===== src/rtl/button_event_decoder_pkg.sv =====
// Shared state encoding and elaboration helpers for the button event decoder.
package button_event_decoder_pkg;

  typedef enum logic [1:0] {
    ST_LOCKOUT   = 2'd0,
    ST_IDLE      = 2'd1,
    ST_PRESSED   = 2'd2,
    ST_LONG_HELD = 2'd3
  } state_e;

  function automatic int unsigned max_u(input int unsigned a, input int unsigned b);
    if (a > b) begin
      return a;
    end else begin
      return b;
    end
  endfunction

endpackage


===== src/rtl/button_event_decoder.sv =====
// Turns a debounced button level into one-cycle press/release/click/long-press/repeat events.
module button_event_decoder
  import button_event_decoder_pkg::*;
#(
  parameter int unsigned LONG_CYCLES   = 25_000_000,
  parameter int unsigned REPEAT_CYCLES = 2_500_000,
  parameter bit          REPEAT_EN     = 1'b1
) (
  input  logic clk,
  input  logic rst_n,
  input  logic btn_level,
  output logic held,
  output logic press_pulse,
  output logic release_pulse,
  output logic short_click,
  output logic long_press,
  output logic repeat_pulse
);

  localparam int unsigned      CNT_W      = $clog2(max_u(LONG_CYCLES, REPEAT_CYCLES)) + 1;
  localparam logic [CNT_W-1:0] LONG_CNT   = CNT_W'(LONG_CYCLES);
  localparam logic [CNT_W-1:0] REPEAT_CNT = CNT_W'(REPEAT_CYCLES);
  localparam logic [CNT_W-1:0] CNT_ONE    = CNT_W'(1);
  localparam logic [CNT_W-1:0] CNT_ZERO   = CNT_W'(0);

  state_e           state_r;
  state_e           next_state_s;
  logic [CNT_W-1:0] cnt_r;
  logic [CNT_W-1:0] next_cnt_s;

  logic held_s, press_s, release_s, short_s, long_s, repeat_s;
  logic held_r, press_r, release_r, short_r, long_r, repeat_r;

  // State and hold-time counter registers
  always_ff @(posedge clk or negedge rst_n) begin
    if (!rst_n) begin
      state_r <= ST_LOCKOUT;
      cnt_r   <= CNT_ZERO;
    end else begin
      state_r <= next_state_s;
      cnt_r   <= next_cnt_s;
    end
  end

  // Next-state and counter update; a sampled release always beats a due long/repeat
  always_comb begin
    next_state_s = state_r;
    next_cnt_s   = cnt_r;
    case (state_r)
      ST_LOCKOUT: begin
        if (!btn_level) begin
          next_state_s = ST_IDLE;
        end else begin
          next_state_s = ST_LOCKOUT;
        end
      end
      ST_IDLE: begin
        if (btn_level) begin
          next_state_s = ST_PRESSED;
          next_cnt_s   = CNT_ONE;
        end else begin
          next_state_s = ST_IDLE;
        end
      end
      ST_PRESSED: begin
        if (!btn_level) begin
          next_state_s = ST_IDLE;
        end else if (cnt_r == LONG_CNT) begin
          next_state_s = ST_LONG_HELD;
          next_cnt_s   = CNT_ONE;
        end else begin
          next_cnt_s   = cnt_r + CNT_ONE;
        end
      end
      ST_LONG_HELD: begin
        if (!btn_level) begin
          next_state_s = ST_IDLE;
        end else if (cnt_r == REPEAT_CNT) begin
          // Reload when repeating, otherwise park at the limit so it never wraps
          if (REPEAT_EN) begin
            next_cnt_s = CNT_ONE;
          end else begin
            next_cnt_s = cnt_r;
          end
        end else begin
          next_cnt_s = cnt_r + CNT_ONE;
        end
      end
      default: begin
        next_state_s = ST_LOCKOUT;
        next_cnt_s   = CNT_ZERO;
      end
    endcase
  end

  // Event decode from current state and sampled level
  always_comb begin
    press_s   = 1'b0;
    release_s = 1'b0;
    short_s   = 1'b0;
    long_s    = 1'b0;
    repeat_s  = 1'b0;
    case (state_r)
      ST_LOCKOUT: begin
        press_s = 1'b0;
      end
      ST_IDLE: begin
        if (btn_level) begin
          press_s = 1'b1;
        end else begin
          press_s = 1'b0;
        end
      end
      ST_PRESSED: begin
        if (!btn_level) begin
          release_s = 1'b1;
          short_s   = 1'b1;
        end else if (cnt_r == LONG_CNT) begin
          long_s = 1'b1;
        end else begin
          long_s = 1'b0;
        end
      end
      ST_LONG_HELD: begin
        if (!btn_level) begin
          release_s = 1'b1;
        end else if (REPEAT_EN && (cnt_r == REPEAT_CNT)) begin
          repeat_s = 1'b1;
        end else begin
          repeat_s = 1'b0;
        end
      end
      default: begin
        press_s = 1'b0;
      end
    endcase
    held_s = btn_level && (state_r != ST_LOCKOUT);
  end

  // Output registers
  always_ff @(posedge clk or negedge rst_n) begin
    if (!rst_n) begin
      held_r    <= 1'b0;
      press_r   <= 1'b0;
      release_r <= 1'b0;
      short_r   <= 1'b0;
      long_r    <= 1'b0;
      repeat_r  <= 1'b0;
    end else begin
      held_r    <= held_s;
      press_r   <= press_s;
      release_r <= release_s;
      short_r   <= short_s;
      long_r    <= long_s;
      repeat_r  <= repeat_s;
    end
  end

  assign held          = held_r;
  assign press_pulse   = press_r;
  assign release_pulse = release_r;
  assign short_click   = short_r;
  assign long_press    = long_r;
  assign repeat_pulse  = repeat_r;

endmodule


===== config.mk =====
export PLATFORM = ihp-sg13g2
export DESIGN_NAME = button_event_decoder
export DESIGN_NICKNAME = d
export VERILOG_FILES = /design/src/rtl/button_event_decoder_pkg.sv /design/src/rtl/button_event_decoder.sv
export SDC_FILE = /design/constraint.sdc
export NUM_CORES = 1
export LEC_CHECK = 0
export ABC_AREA = 1
export BUFFER_PORTS_ARGS = -buffer_cell sg13g2_buf_2
export CAP_MARGIN = 30
export CORE_MARGIN = 22
export CORE_UTILIZATION = 28
export CTS_CLUSTER_SIZE = 5
export DETAILED_ROUTE_END_ITERATION = 7
export GPL_TIMING_DRIVEN = 0
export PLACE_DENSITY = 0.52
export SETUP_SLACK_MARGIN = 0.15
export SYNTH_ARGS = -nofsm -noshare
export SYNTH_HDL_FRONTEND = slang
export SYNTH_SLANG_ARGS = --single-unit

===== constraint.sdc =====
create_clock -name clk -period 2.24 [get_ports clk]
set_input_delay 0.224 -clock clk [delete_from_list [all_inputs] [get_ports clk]]
set_output_delay 0.224 -clock clk [all_outputs]
set_load 0.01 [all_outputs]

==> impl_summary.txt, run 1 <==
----------------------------------------------------
[Power and ir drop]
  Power density cells ... 372 nW/µm²
  Switch share ... 0.170
  Peak VDD IR ... 0.00286 V
  Int Power ... 1040 µW
  Share of power burned in combinational logic ... 0.057
  Reported net switching power ... 214 µW
  Fraction of power consumed by the clock network ... 0.241
  Leakage power summed over all cells ... 0.460 µW
  Sequential share of power ... 0.702
  Power, Total ... 1250 µW

[Worst hold path]
  Hold-critical path depth ... 2
  Worst hold endpoint ... release_pulse
  Source of the worst hold timing path ... btn_level
  Type of the worst min-delay path ... in2reg

[Clocking]
  Clock latency on the worst-skew pair ... 230 ps
  Clock slew at the register clock pins of the worst setup and hold paths ... 40 ps
  Sinks on the clock net ... 34
  TritonCTS clock tree ... built
  Hold-fix buffers, CTS ... 0
  Setup repair bufs after CTS ... 0
  Cells resized by post-CTS repair ... 0
  Num CTS Buffers ... 9
  Root Buffer Master ... buf_4
  Bufs on Longest Clock Path ... 2
  # H-tree levels ... 3

[Setup path]
  CP Class ... reg2reg
  Setup slack of the most critical reg-to-reg path ... 730 ps
  Crit path launch type ... flip-flop
  CP Data Required Time ... 2350 ps
  Capture point of the worst reg-to-reg path ... cnt_r[15]
  Capturing element type of the critical path ... flip-flop
  Start of the worst register-to-register path ... state_r[1]
  Critical Path Fanout Max ... 5
  Count of cells along the worst register-to-register path ... 10
  Data arrival time at the worst-slack endpoint ... 1620 ps

[Die]
  Num tapcells ... 0
  # IOs ... 9
  Number of placement rows ... 27
  Initial Util ... 0.290
  Die width ... 149 µm
  Die H ... 149 µm
  Total core area ... 10700 µm²
  Die ar. ... 22200 µm²

[Logic synthesis]
  Most area-consuming cells after synthesis ... dfrbpq_1 54%, nor3_1 6.7%, nor2_1 6.6%, inv_1 6.0%, nand2_1 4.5%
  Mapped Cells ... 204
  Leading area contributor after synthesis ... dfrbpq_1
  Primary FF master, synth ... dfrbpq_1
  Number of synthesized register bits ... 34
  Combined area of all synthesized cells ... 3100 µm²
  Yosys warning total ... 1
  Mean instance size in the synthesized netlist ... 15.2 µm²
  Sequential area share after synthesis ... 0.538
  Share of the synthesized area in the top cell type ... 0.538
  Synth Net Count ... 207
  Commonest cells post-synth ... 34 x dfrbpq_1, 34 x inv_1, 28 x nor2_1
  Number of unique standard cell types used by synthesis ... 21

[Timing]
  Pins over their fanout limit ... 0
  Clock skew after layout ... 4.01 ps
  Maximum clock frequency ... 0.660 GHz
  Setup TNS ... 0 ps
  Final clock period utilization by the worst path ... 0.676
  Final-report hold violation count ... 0
  Min Clock Period, post-route ... 1510 ps
  Max-slew headroom at the worst pin ... 0.855
  Final critical-path setup slack ... 725 ps
  RSZ-0062 raised after global routing ... false
  Number of max-slew violations in the final report ... 0
  Worst Max-Slew Pin Slew ... 364 ps
  Final number of setup-violating endpoints ... 0

[Routing]
  First drt pass iteration count ... 4
  Avg WL per Cell ... 23.6 µm
  Via-to-Cell Ratio ... 6.28
  Number of vias after detailed routing ... 1464
  Count of antenna-violating nets left after detailed routing ... 0
  Iteration-0 DRC Markers ... 65
  Final routed DRC violation total ... 0
  Final wirelength ... 5.50 mm

[Global route]
  Vias in the first global route ... 1535
  Initial antenna violation count ... 0
  Pin count of the biggest net entering global routing ... 9
  Wire length of the first global-routing pass ... 9.09 mm
  GRT Overall Usage ... 0.0376
  Overall overflow remaining after global route ... 0

[Job]
  Reported max-cap violation count ... 0

[Finish]
  Layout Nets ... 232
  N_diodes ... 0
  Share of cells above drive strength 1 ... 0.120
  Final standard cell utilization of the core ... 0.316
  Synth-to-Final Area Change ... 9.03%

[Place]
  RePlAce Congestion ... 0.453
  Estimated wirelength of the detail-placed design ... 4.18 mm
  Port Buf Inserts ... 8
  Worst slack at placement ... 651 ps

[Run status]
  Status ... completed

----------------------------------------------------
## area by class of cell
cell class / count / area [µm²]
timing repair buffer: 14 / 116
multi-input combinational: 132 / 1210
clock inverter: 6 / 32.7
clock buffer: 9 / 131
fill: 736 / 7300
inverter: 38 / 218
sequential: 34 / 1670
## stage by stage
stage,instance area (µm²),hold WS (ps),instances
floorplan,3100,273,204
global placement,3170,292,212
detailed placement,3210,293,218
CTS,3370,146,233
global route,3370,148,233
finish,3370,156,233
## power groups by stage
stage / Clock (µW) / Combinational [µW] / Sequential (µW)
after floorplan: 0 / 42.9 / 888
after global placement: 0 / 70.7 / 891
after detailed placement: 0 / 73.0 / 891
after CTS: 313 / 73.4 / 881
after global routing: 340 / 84.1 / 885
final: 303 / 71.4 / 881
## worst max path at each step
| stage | start | end | slack, ps | cells past startpoint |
|---|---|---|---|---|
| final | state_r[1] | cnt_r[15] | 730 | 10 |
| after global routing | state_r[1] | cnt_r[16] | 540 | 8 |
| after CTS | state_r[1] | cnt_r[16] | 720 | 8 |
| after detailed placement | btn_level | cnt_r[16] | 650 | 9 |
| after global placement | btn_level | cnt_r[15] | 630 | 11 |
| after floorplan | cnt_r[5] | cnt_r[16] | 1010 | 8 |
## state kept, by name (all words and copies together), names as in the netlist
| signal | cells |
|---|---|
| state_r | 2 |
| held | 1 |
| release_pulse | 1 |
| cnt_r | 26 |
| short_click | 1 |
| press_pulse | 1 |
| repeat_pulse | 1 |
| long_press | 1 |
## cell usage in the layout, fill, tap and decap left out
cell / instances
inv_1: 40
dfrbpq_1: 34
nor2_1: 28
nor3_1: 23
nand2_1: 19
nand4_1: 12
nand3_1: 12
a21oi_1: 11
buf_4: 9
buf_2: 8
nor4_1: 7
buf_1: 6
o21ai_1: 4
inv_2: 3
nor3_2: 3
and3_1: 3
nor2_2: 2
xnor2_1: 2
nand2b_1: 2
inv_4: 1
a21oi_2: 1
or2_1: 1
nor4_2: 1
and2_1: 1
## layer usage
layer	up-vias	track usage	part of all wire	wire [µm]
Metal3	26	0.0575	0.44	2400
Metal1	765	-	-	-
Metal2	671	0.0980	0.54	2950
Metal5	-	0	0.0015	8
Metal4	2	0	0.026	141
## kinds of logic after synthesis
kind of cell / count (synthesis) / synth area share
compound gates: 16 / 0.0487
flops: 34 / 0.538
simple gates: 114 / 0.334
buf+inv: 38 / 0.0703
xor+xnor: 2 / 0.00938
## critical path, stage by stage (launching register included)
cell,delay (ps)
dfrbpq_1,240
inv_4,60
a21oi_2,140
nand3_1,180
nor3_2,190
nand3_1,210
nor3_2,160
inv_2,60
nor2_2,60
nor2_1,40
nor2_1,60
Note: power is estimated with default switching activity, not from simulation.
==> run 2, diff against run 1 <==
Clock period 2.24 ns to 1.5 ns, I/O delays scaled along.
==> impl_summary.txt, run 2 (synthesis results as in run 1) <==
----------------------------------------------------
[Run status]
  Status ... completed (unchanged)

[Routing]
  Count of antenna-violating nets left after detailed routing ... 0 (unchanged)
  Final wirelength ... 5.78 mm (was 5.50 mm)
  First drt pass iteration count ... 4 (unchanged)
  Via-to-Cell Ratio ... 6.01 (was 6.28)
  Metal4 WL post-DR ... 116 µm (was 141 µm)
  Avg WL per Cell ... 22.1 µm (was 23.6 µm)
  Metal3 wirelength from detailed routing ... 2.41 mm (was 2.40 mm)
  Final routed DRC violation total ... 0 (unchanged)
  Metal2 wire length ... 3.23 mm (was 2.95 mm)
  Iteration-0 DRC Markers ... 72 (was 65)
  Number of vias after detailed routing ... 1574 (was 1464)
  Top routing layer used ... Metal5 (unchanged)

[Timing]
  Final-report hold violation count ... 0 (unchanged)
  Clock skew after layout ... 5.89 ps (was 4.01 ps)
  Maximum clock frequency ... 0.774 GHz (was 0.660 GHz)
  Pins over their fanout limit ... 0 (unchanged)
  Final clock period utilization by the worst path ... 0.861 (was 0.676)
  Setup TNS ... 0 ps (unchanged)
  Worst hold-check slack ... 81.7 ps (was 156 ps)
  Min Clock Period, post-route ... 1290 ps (was 1510 ps)
  Max-slew headroom at the worst pin ... 0.856 (was 0.855)
  Worst Max-Slew Pin Slew ... 361 ps (was 364 ps)
  RSZ-0062 raised after global routing ... true (was false)
  Number of max-slew violations in the final report ... 0 (unchanged)
  Final number of setup-violating endpoints ... 0 (unchanged)

[Place]
  Port Buf Inserts ... 8 (unchanged)
  RePlAce Congestion ... 0.453 (unchanged)
  Estimated wirelength of the detail-placed design ... 4.18 mm (unchanged)

[Worst hold path]
  Type of the worst min-delay path ... in2reg (unchanged)
  Hold-critical path depth ... 2 (unchanged)

[Clocking]
  Sinks on the clock net ... 34 (unchanged)
  Hold-fix buffers, CTS ... 0 (unchanged)
  # H-tree levels ... 3 (unchanged)
  Num CTS Buffers ... 9 (unchanged)
  Bufs on Longest Clock Path ... 2 (unchanged)
  Clock slew at the register clock pins of the worst setup and hold paths ... 40 ps (about the same)
  Root Buffer Master ... buf_4 (unchanged)
  TritonCTS clock tree ... built (unchanged)
  Clock latency on the worst-skew pair ... 230 ps (about the same)

[Setup path]
  Cell breakdown of the critical path ... nand2_1, or2_1, nor4_2, nand2_2, buf_1, nor2_2, nand3_1, nand2b_1, a21oi_1 (was inv_4, a21oi_2, nand3_1, nor3_2, nand3_1, nor3_2, inv_2, nor2_2, nor2_1, nor2_1)
  Critical Path Fanout Max ... 4 (was 5)
  Count of cells along the worst register-to-register path ... 9 (was 10)
  Crit. path cell count ... 9 (was 10)
  Capturing element type of the critical path ... flip-flop (unchanged)
  CP Class ... reg2reg (unchanged)
  Delay-heaviest family, CP ... simple AND/OR/NAND/NOR gates (unchanged)
  CP Data Required Time ... 1610 ps (was 2350 ps)
  Slowest cell on crit path ... dfrbpq_1 (unchanged)
  Largest stage delay on the critical path ... 190 ps (was 240 ps)
  Crit path launch type ... flip-flop (unchanged)
  Buf+Inv Stages, Crit Path ... 1 (was 2)
  Data arrival time at the worst-slack endpoint ... 1400 ps (was 1620 ps)

[Die]
  Die H ... 149 µm (unchanged)
  Number of placement rows ... 27 (unchanged)
  Num tapcells ... 0 (unchanged)
  Die ar. ... 22200 µm² (unchanged)
  Total core area ... 10700 µm² (unchanged)
  # IOs ... 9 (unchanged)
  Initial Util ... 0.290 (unchanged)
  Die width ... 149 µm (unchanged)

[Global route]
  Wire length of the first global-routing pass ... 9.18 mm (was 9.09 mm)
  Pin count of the biggest net entering global routing ... 9 (unchanged)
  Initial antenna violation count ... 0 (unchanged)
  GRT Overall Usage ... 0.0380 (was 0.0376)
  Vias in the first global route ... 1557 (was 1535)
  Overall overflow remaining after global route ... 0 (unchanged)

[Power and ir drop]
  Int Power ... 1570 µW (was 1040 µW)
  Leakage power summed over all cells ... 0.444 µW (was 0.460 µW)
  Switch share ... 0.174 (was 0.170)
  Share of power burned in combinational logic ... 0.067 (was 0.057)
  Peak VDD IR ... 0.00311 V (was 0.00286 V)
  Sequential share of power ... 0.696 (was 0.702)
  Power density cells ... 516 nW/µm² (was 372 nW/µm²)
  Reported net switching power ... 331 µW (was 214 µW)
  Fraction of power consumed by the clock network ... 0.238 (was 0.241)

[Finish]
  Largest register by flop count ... cnt_r (unchanged)
  Final standard cell utilization of the core ... 0.346 (was 0.316)
  Layout Nets ... 261 (was 232)
  Max FFs per register ... 26 (unchanged)
  Registers with the most flip-flops ... cnt_r: 26 flops, state_r: 2 flops (unchanged)
  N_diodes ... 0 (unchanged)
  Synth-to-Final Area Change ... 19.3% (was 9.03%)
  Leading cell types in the layout, fill and taps excluded ... 36 x inv_1, 33 x buf_1, 25 x nor2_1, 22 x dfrbpq_1, 20 x nor3_1 (was 40 x inv_1, 34 x dfrbpq_1, 28 x nor2_1, 23 x nor3_1, 19 x nand2_1)
  Share of cells above drive strength 1 ... 0.221 (was 0.120)
  Leading cell type in the layout, fill and taps excluded ... inv_1 (unchanged)

[Job]
  Reported max-cap violation count ... 0 (unchanged)

----------------------------------------------------
[run 2: cell types whose count changed in the layout (fill, tap and decap cells not counted), moves of 4 or more]
cell and delta:
dfrbpq_2 +12, inv_1 -4, buf_1 +27, dfrbpq_1 -12
[run 2: path summary, 6_finish.rpt]
check                            from       endpoint  slack (ps)
hold / removal              btn_level  release_pulse          80
setup reg to reg            cnt_r[16]      cnt_r[21]         210
max in group asynchronous       rst_n       cnt_r[8]         950
setup / recovery            cnt_r[16]      cnt_r[21]         210
hold reg to reg            state_r[0]    short_click         280
min in group asynchronous       rst_n      cnt_r[19]         410
[run 2: layout make-up]
type	count	area (µm²)
clock inverters	6	32.7
clock buffers	9	131
multi-input cells	132	1280
fillers	720	6990
flip-flops and latches	34	1690
inverters	38	229
repair buffers	43	330
[run 2: metrics by stage]
step	worst slack, ps	instances	total power, µW	area [µm²]
4_1_cts	136	237	1890	3430
5_1_grt	113	262	1980	3690
3_5_place_dp	-15.1	218	1440	3210
6_report	208	262	1900	3690
3_3_place_gp	-39.1	212	1440	3170
2_1_floorplan	267	204	1390	3100
[run 2: what timing repair did]
action                                  in CTS  in global routing
pin swaps                                    4                 13
setup buffers                                4                 25
endpoints found under the setup margin      11                 18
resized for setup                            5                 24
[run 2: routing by layer]
metal	vias up	track usage
Metal1	825	-
Metal2	724	0.0990
Metal3	22	0.0578
Metal4	3	0
Metal5	-	0
[run 2: power groups by stage]
stage                     clock network [µW]  registers [µW]  logic, µW
after floorplan                            0            1330       64.0
after detailed placement                   0            1330        109
after CTS                                468            1320        111
after global routing                     507            1330        146
final                                    452            1320        127
after global placement                     0            1330        106
==> run 3, diff against run 2 <==
Settings changed: ABC_AREA 1 to default.
==> impl_summary.txt, run 3 <==
----------------------------------------------------
[Run status]
  Status ... completed (unchanged)

[Die]
  Total core area ... 11300 µm² (was 10700 µm²)
  # IOs ... 9 (unchanged)
  Num tapcells ... 0 (unchanged)
  Initial Util ... 0.286 (was 0.290)
  Die ar. ... 23000 µm² (was 22200 µm²)
  Die H ... 152 µm (was 149 µm)
  Die width ... 152 µm (was 149 µm)
  Number of placement rows ... 28 (was 27)

[Timing]
  Worst hold-check slack ... 89.5 ps (was 81.7 ps)
  Setup TNS ... 0 ps (unchanged)
  Maximum clock frequency ... 0.773 GHz (was 0.774 GHz)
  Final number of setup-violating endpoints ... 0 (unchanged)
  Worst Max-Slew Pin Slew ... 289 ps (was 361 ps)
  Min Clock Period, post-route ... 1290 ps (about the same)
  Clock skew after layout ... 3.89 ps (was 5.89 ps)
  Pins over their fanout limit ... 0 (unchanged)
  Final clock period utilization by the worst path ... 0.863 (was 0.861)
  Number of max-slew violations in the final report ... 0 (unchanged)
  RSZ-0062 raised after global routing ... true (unchanged)
  Final critical-path setup slack ... 206 ps (was 208 ps)
  Final-report hold violation count ... 0 (unchanged)
  Max-slew headroom at the worst pin ... 0.885 (was 0.856)

[Place]
  Worst slack at placement ... 82.4 ps (was -15.1 ps)
  Cell count after placement ... 203 (was 218)
  RePlAce Congestion ... 0.480 (was 0.453)
  Estimated wirelength of the detail-placed design ... 4.00 mm (was 4.18 mm)
  Port Buf Inserts ... 8 (unchanged)

[Logic synthesis]
  Yosys warning total ... 1 (unchanged)
  Sequential area share after synthesis ... 0.514 (was 0.538)
  Share of the synthesized area in the top cell type ... 0.514 (was 0.538)
  Mapped Cells ... 186 (was 204)
  Dominant cell by count in the synthesized netlist ... dfrbpq_1
  Most area-consuming cells after synthesis ... dfrbpq_1 51%, nor2_1 6.0%, xor2_1 5.4%, xnor2_1 4.0%, nand3_1 3.6% (was dfrbpq_1 54%, nor3_1 6.7%, nor2_1 6.6%, inv_1 6.0%, nand2_1 4.5%)
  Leading area contributor after synthesis ... dfrbpq_1 (unchanged)
  Commonest cells post-synth ... 34 x dfrbpq_1, 27 x nor2_1, 13 x nand3_1 (was 34 x dfrbpq_1, 34 x inv_1, 28 x nor2_1)
  Number of unique standard cell types used by synthesis ... 32 (was 21)
  Number of synthesized register bits ... 34 (unchanged)
  Synth Net Count ... 189 (was 207)
  Mean instance size in the synthesized netlist ... 17.4 µm² (was 15.2 µm²)
  Combined area of all synthesized cells ... 3240 µm² (was 3100 µm²)
  Primary FF master, synth ... dfrbpq_1 (unchanged)

[Routing]
  Metal4 WL post-DR ... 80 µm (was 116 µm)
  Final wirelength ... 5.52 mm (was 5.78 mm)
  Count of antenna-violating nets left after detailed routing ... 0 (unchanged)
  Metal3 wirelength from detailed routing ... 2.56 mm (was 2.41 mm)
  Final routed DRC violation total ... 0 (unchanged)
  Via-to-Cell Ratio ... 6.33 (was 6.01)
  Number of vias after detailed routing ... 1425 (was 1574)
  First drt pass iteration count ... 4 (unchanged)
  Avg WL per Cell ... 24.5 µm (was 22.1 µm)
  Iteration-0 DRC Markers ... 62 (was 72)
  Metal2 wire length ... 2.87 mm (was 3.23 mm)

[Setup path]
  Critical Path Fanout Max ... 7 (was 4)
  Crit path launch type ... flip-flop (unchanged)
  CP Data Required Time ... 1600 ps (was 1610 ps)
  Capturing element type of the critical path ... flip-flop (unchanged)
  CP Class ... reg2reg (unchanged)
  Data arrival time at the worst-slack endpoint ... 1400 ps (about the same)
  Setup slack of the most critical reg-to-reg path ... 210 ps (about the same)

[Finish]
  # fillers ... 757 (was 720)
  Leading cell type in the layout, fill and taps excluded ... dfrbpq_1 (was inv_1)
  Registers with the most flip-flops ... cnt_r: 26 flops, state_r: 2 flops (unchanged)
  Max FFs per register ... 26 (unchanged)
  Leading cell types in the layout, fill and taps excluded ... 30 x dfrbpq_1, 27 x nor2_1, 15 x inv_1, 13 x nand3_1, 13 x buf_2 (was 36 x inv_1, 33 x buf_1, 25 x nor2_1, 22 x dfrbpq_1, 20 x nor3_1)
  Layout Nets ... 224 (was 261)
  Count of placed standard cells in the final layout, fillers left out ... 225 (was 262)
  Synth-to-Final Area Change ... 12.2% (was 19.3%)
  Share of cells above drive strength 1 ... 0.169 (was 0.221)
  N_diodes ... 0 (unchanged)
  Largest register by flop count ... cnt_r (unchanged)
  Area of the multi-input gates ... 1460 µm² (was 1280 µm²)
  Register cell area after layout ... 1670 µm² (was 1690 µm²)

[Global route]
  GRT Overall Usage ... 0.0349 (was 0.0380)
  Overall overflow remaining after global route ... 0 (unchanged)
  Pin count of the biggest net entering global routing ... 9 (unchanged)
  Wire length of the first global-routing pass ... 8.81 mm (was 9.18 mm)
  Vias in the first global route ... 1452 (was 1557)
  Initial antenna violation count ... 0 (unchanged)

[Power and ir drop]
  Power, Total ... 1900 µW (about the same)
  Leakage power summed over all cells ... 0.490 µW (was 0.444 µW)
  Peak VDD IR ... 0.00820 V (was 0.00311 V)
  Power density cells ... 522 nW/µm² (was 516 nW/µm²)

[Clocking]
  Hold-fix buffers, CTS ... 0 (unchanged)
  Clock latency on the worst-skew pair ... 230 ps (about the same)
  Root Buffer Master ... buf_4 (unchanged)
  Bufs on Longest Clock Path ... 2 (unchanged)
  TritonCTS clock tree ... built (unchanged)
  # H-tree levels ... 3 (unchanged)
  Sinks on the clock net ... 34 (unchanged)
  Num CTS Buffers ... 9 (unchanged)
  Clock slew at the register clock pins of the worst setup and hold paths ... 40 ps (about the same)

[Job]
  Reported max-cap violation count ... 0 (unchanged)

[Worst hold path]
  Type of the worst min-delay path ... in2reg (unchanged)

----------------------------------------------------
==> run 3: changes by cell type in the layout (fill, tap and decap cells not counted), sizes merged, moves of 6 or more <==
| cell | delta |
|---|---|
| xnor2 | +7 |
| and4 | +6 |
| nor3 | -17 |
| xor2 | +12 |
| buf | -13 |
| inv | -29 |
| nand2 | -8 |
| a21oi | -8 |
==> run 3: cell type report <==
type                    count  share of cell area
multi-input cells         137               0.400
plain buffers               6              0.0254
clock inverters             6             0.00898
inverters                   9              0.0135
clock buffers               9              0.0359
repair buffers             24              0.0559
flip-flops and latches     34               0.460
==> run 3: repair_timing <==
action / CTS / global route
pin swaps: 2 / 3
setup buffers: 4 / 3
gates cloned: 0 / 0
setup endpoints to repair: 14 / 19
gates resized for setup: 1 / 7
==> run 3: final timing paths <==
check                      startpoint             to  cells past startpoint
max in group asynchronous       rst_n  release_pulse                      4
min in group asynchronous       rst_n     state_r[1]                      3
max reg2reg                  cnt_r[6]      cnt_r[24]                      7
max                          cnt_r[6]      cnt_r[24]                      7
min reg2reg                  cnt_r[0]       cnt_r[0]                      1
min                         btn_level    short_click                      2
==> run 3: power breakdown <==
group / internal, µW / switching (µW)
logic: 54.2 / 64.3
registers: 1290 / 38.5
clock network: 231 / 222
total: 1570 / 325
==> run 3: cell families after synthesis <==
kind of cell           share of synthesized area
AO/OA/AOI/OAI                             0.0431
XOR/XNOR                                  0.0941
buffers and inverters                     0.0437
flip-flops                                 0.514
multiplexers                             0.00560
AND/OR/NAND/NOR                            0.300
==> run 3: critical path, stage by stage, from the launching register on <==
cell      delay, ps
dfrbpq_1        270
and4_2          250
nand3_1         100
buf_4           110
nor4_2          140
buf_2           140
nand3_1          90
a21oi_1          80
==> run 3: through the flow <==
stage / util / cell area [µm²]
6_report: 0.321 / 3640
5_1_grt: 0.321 / 3640
3_3_place_gp: 0.292 / 3310
3_5_place_dp: 0.298 / 3380
2_1_floorplan: - / 3240
4_1_cts: 0.316 / 3580
==> run 3: routing by layer <==
metal	part of all wire	track usage	vias up
Metal1	-	-	746
Metal2	0.52	0.0845	660
Metal3	0.46	0.0580	19
Metal4	0.015	0	0
Metal5	0	0	-
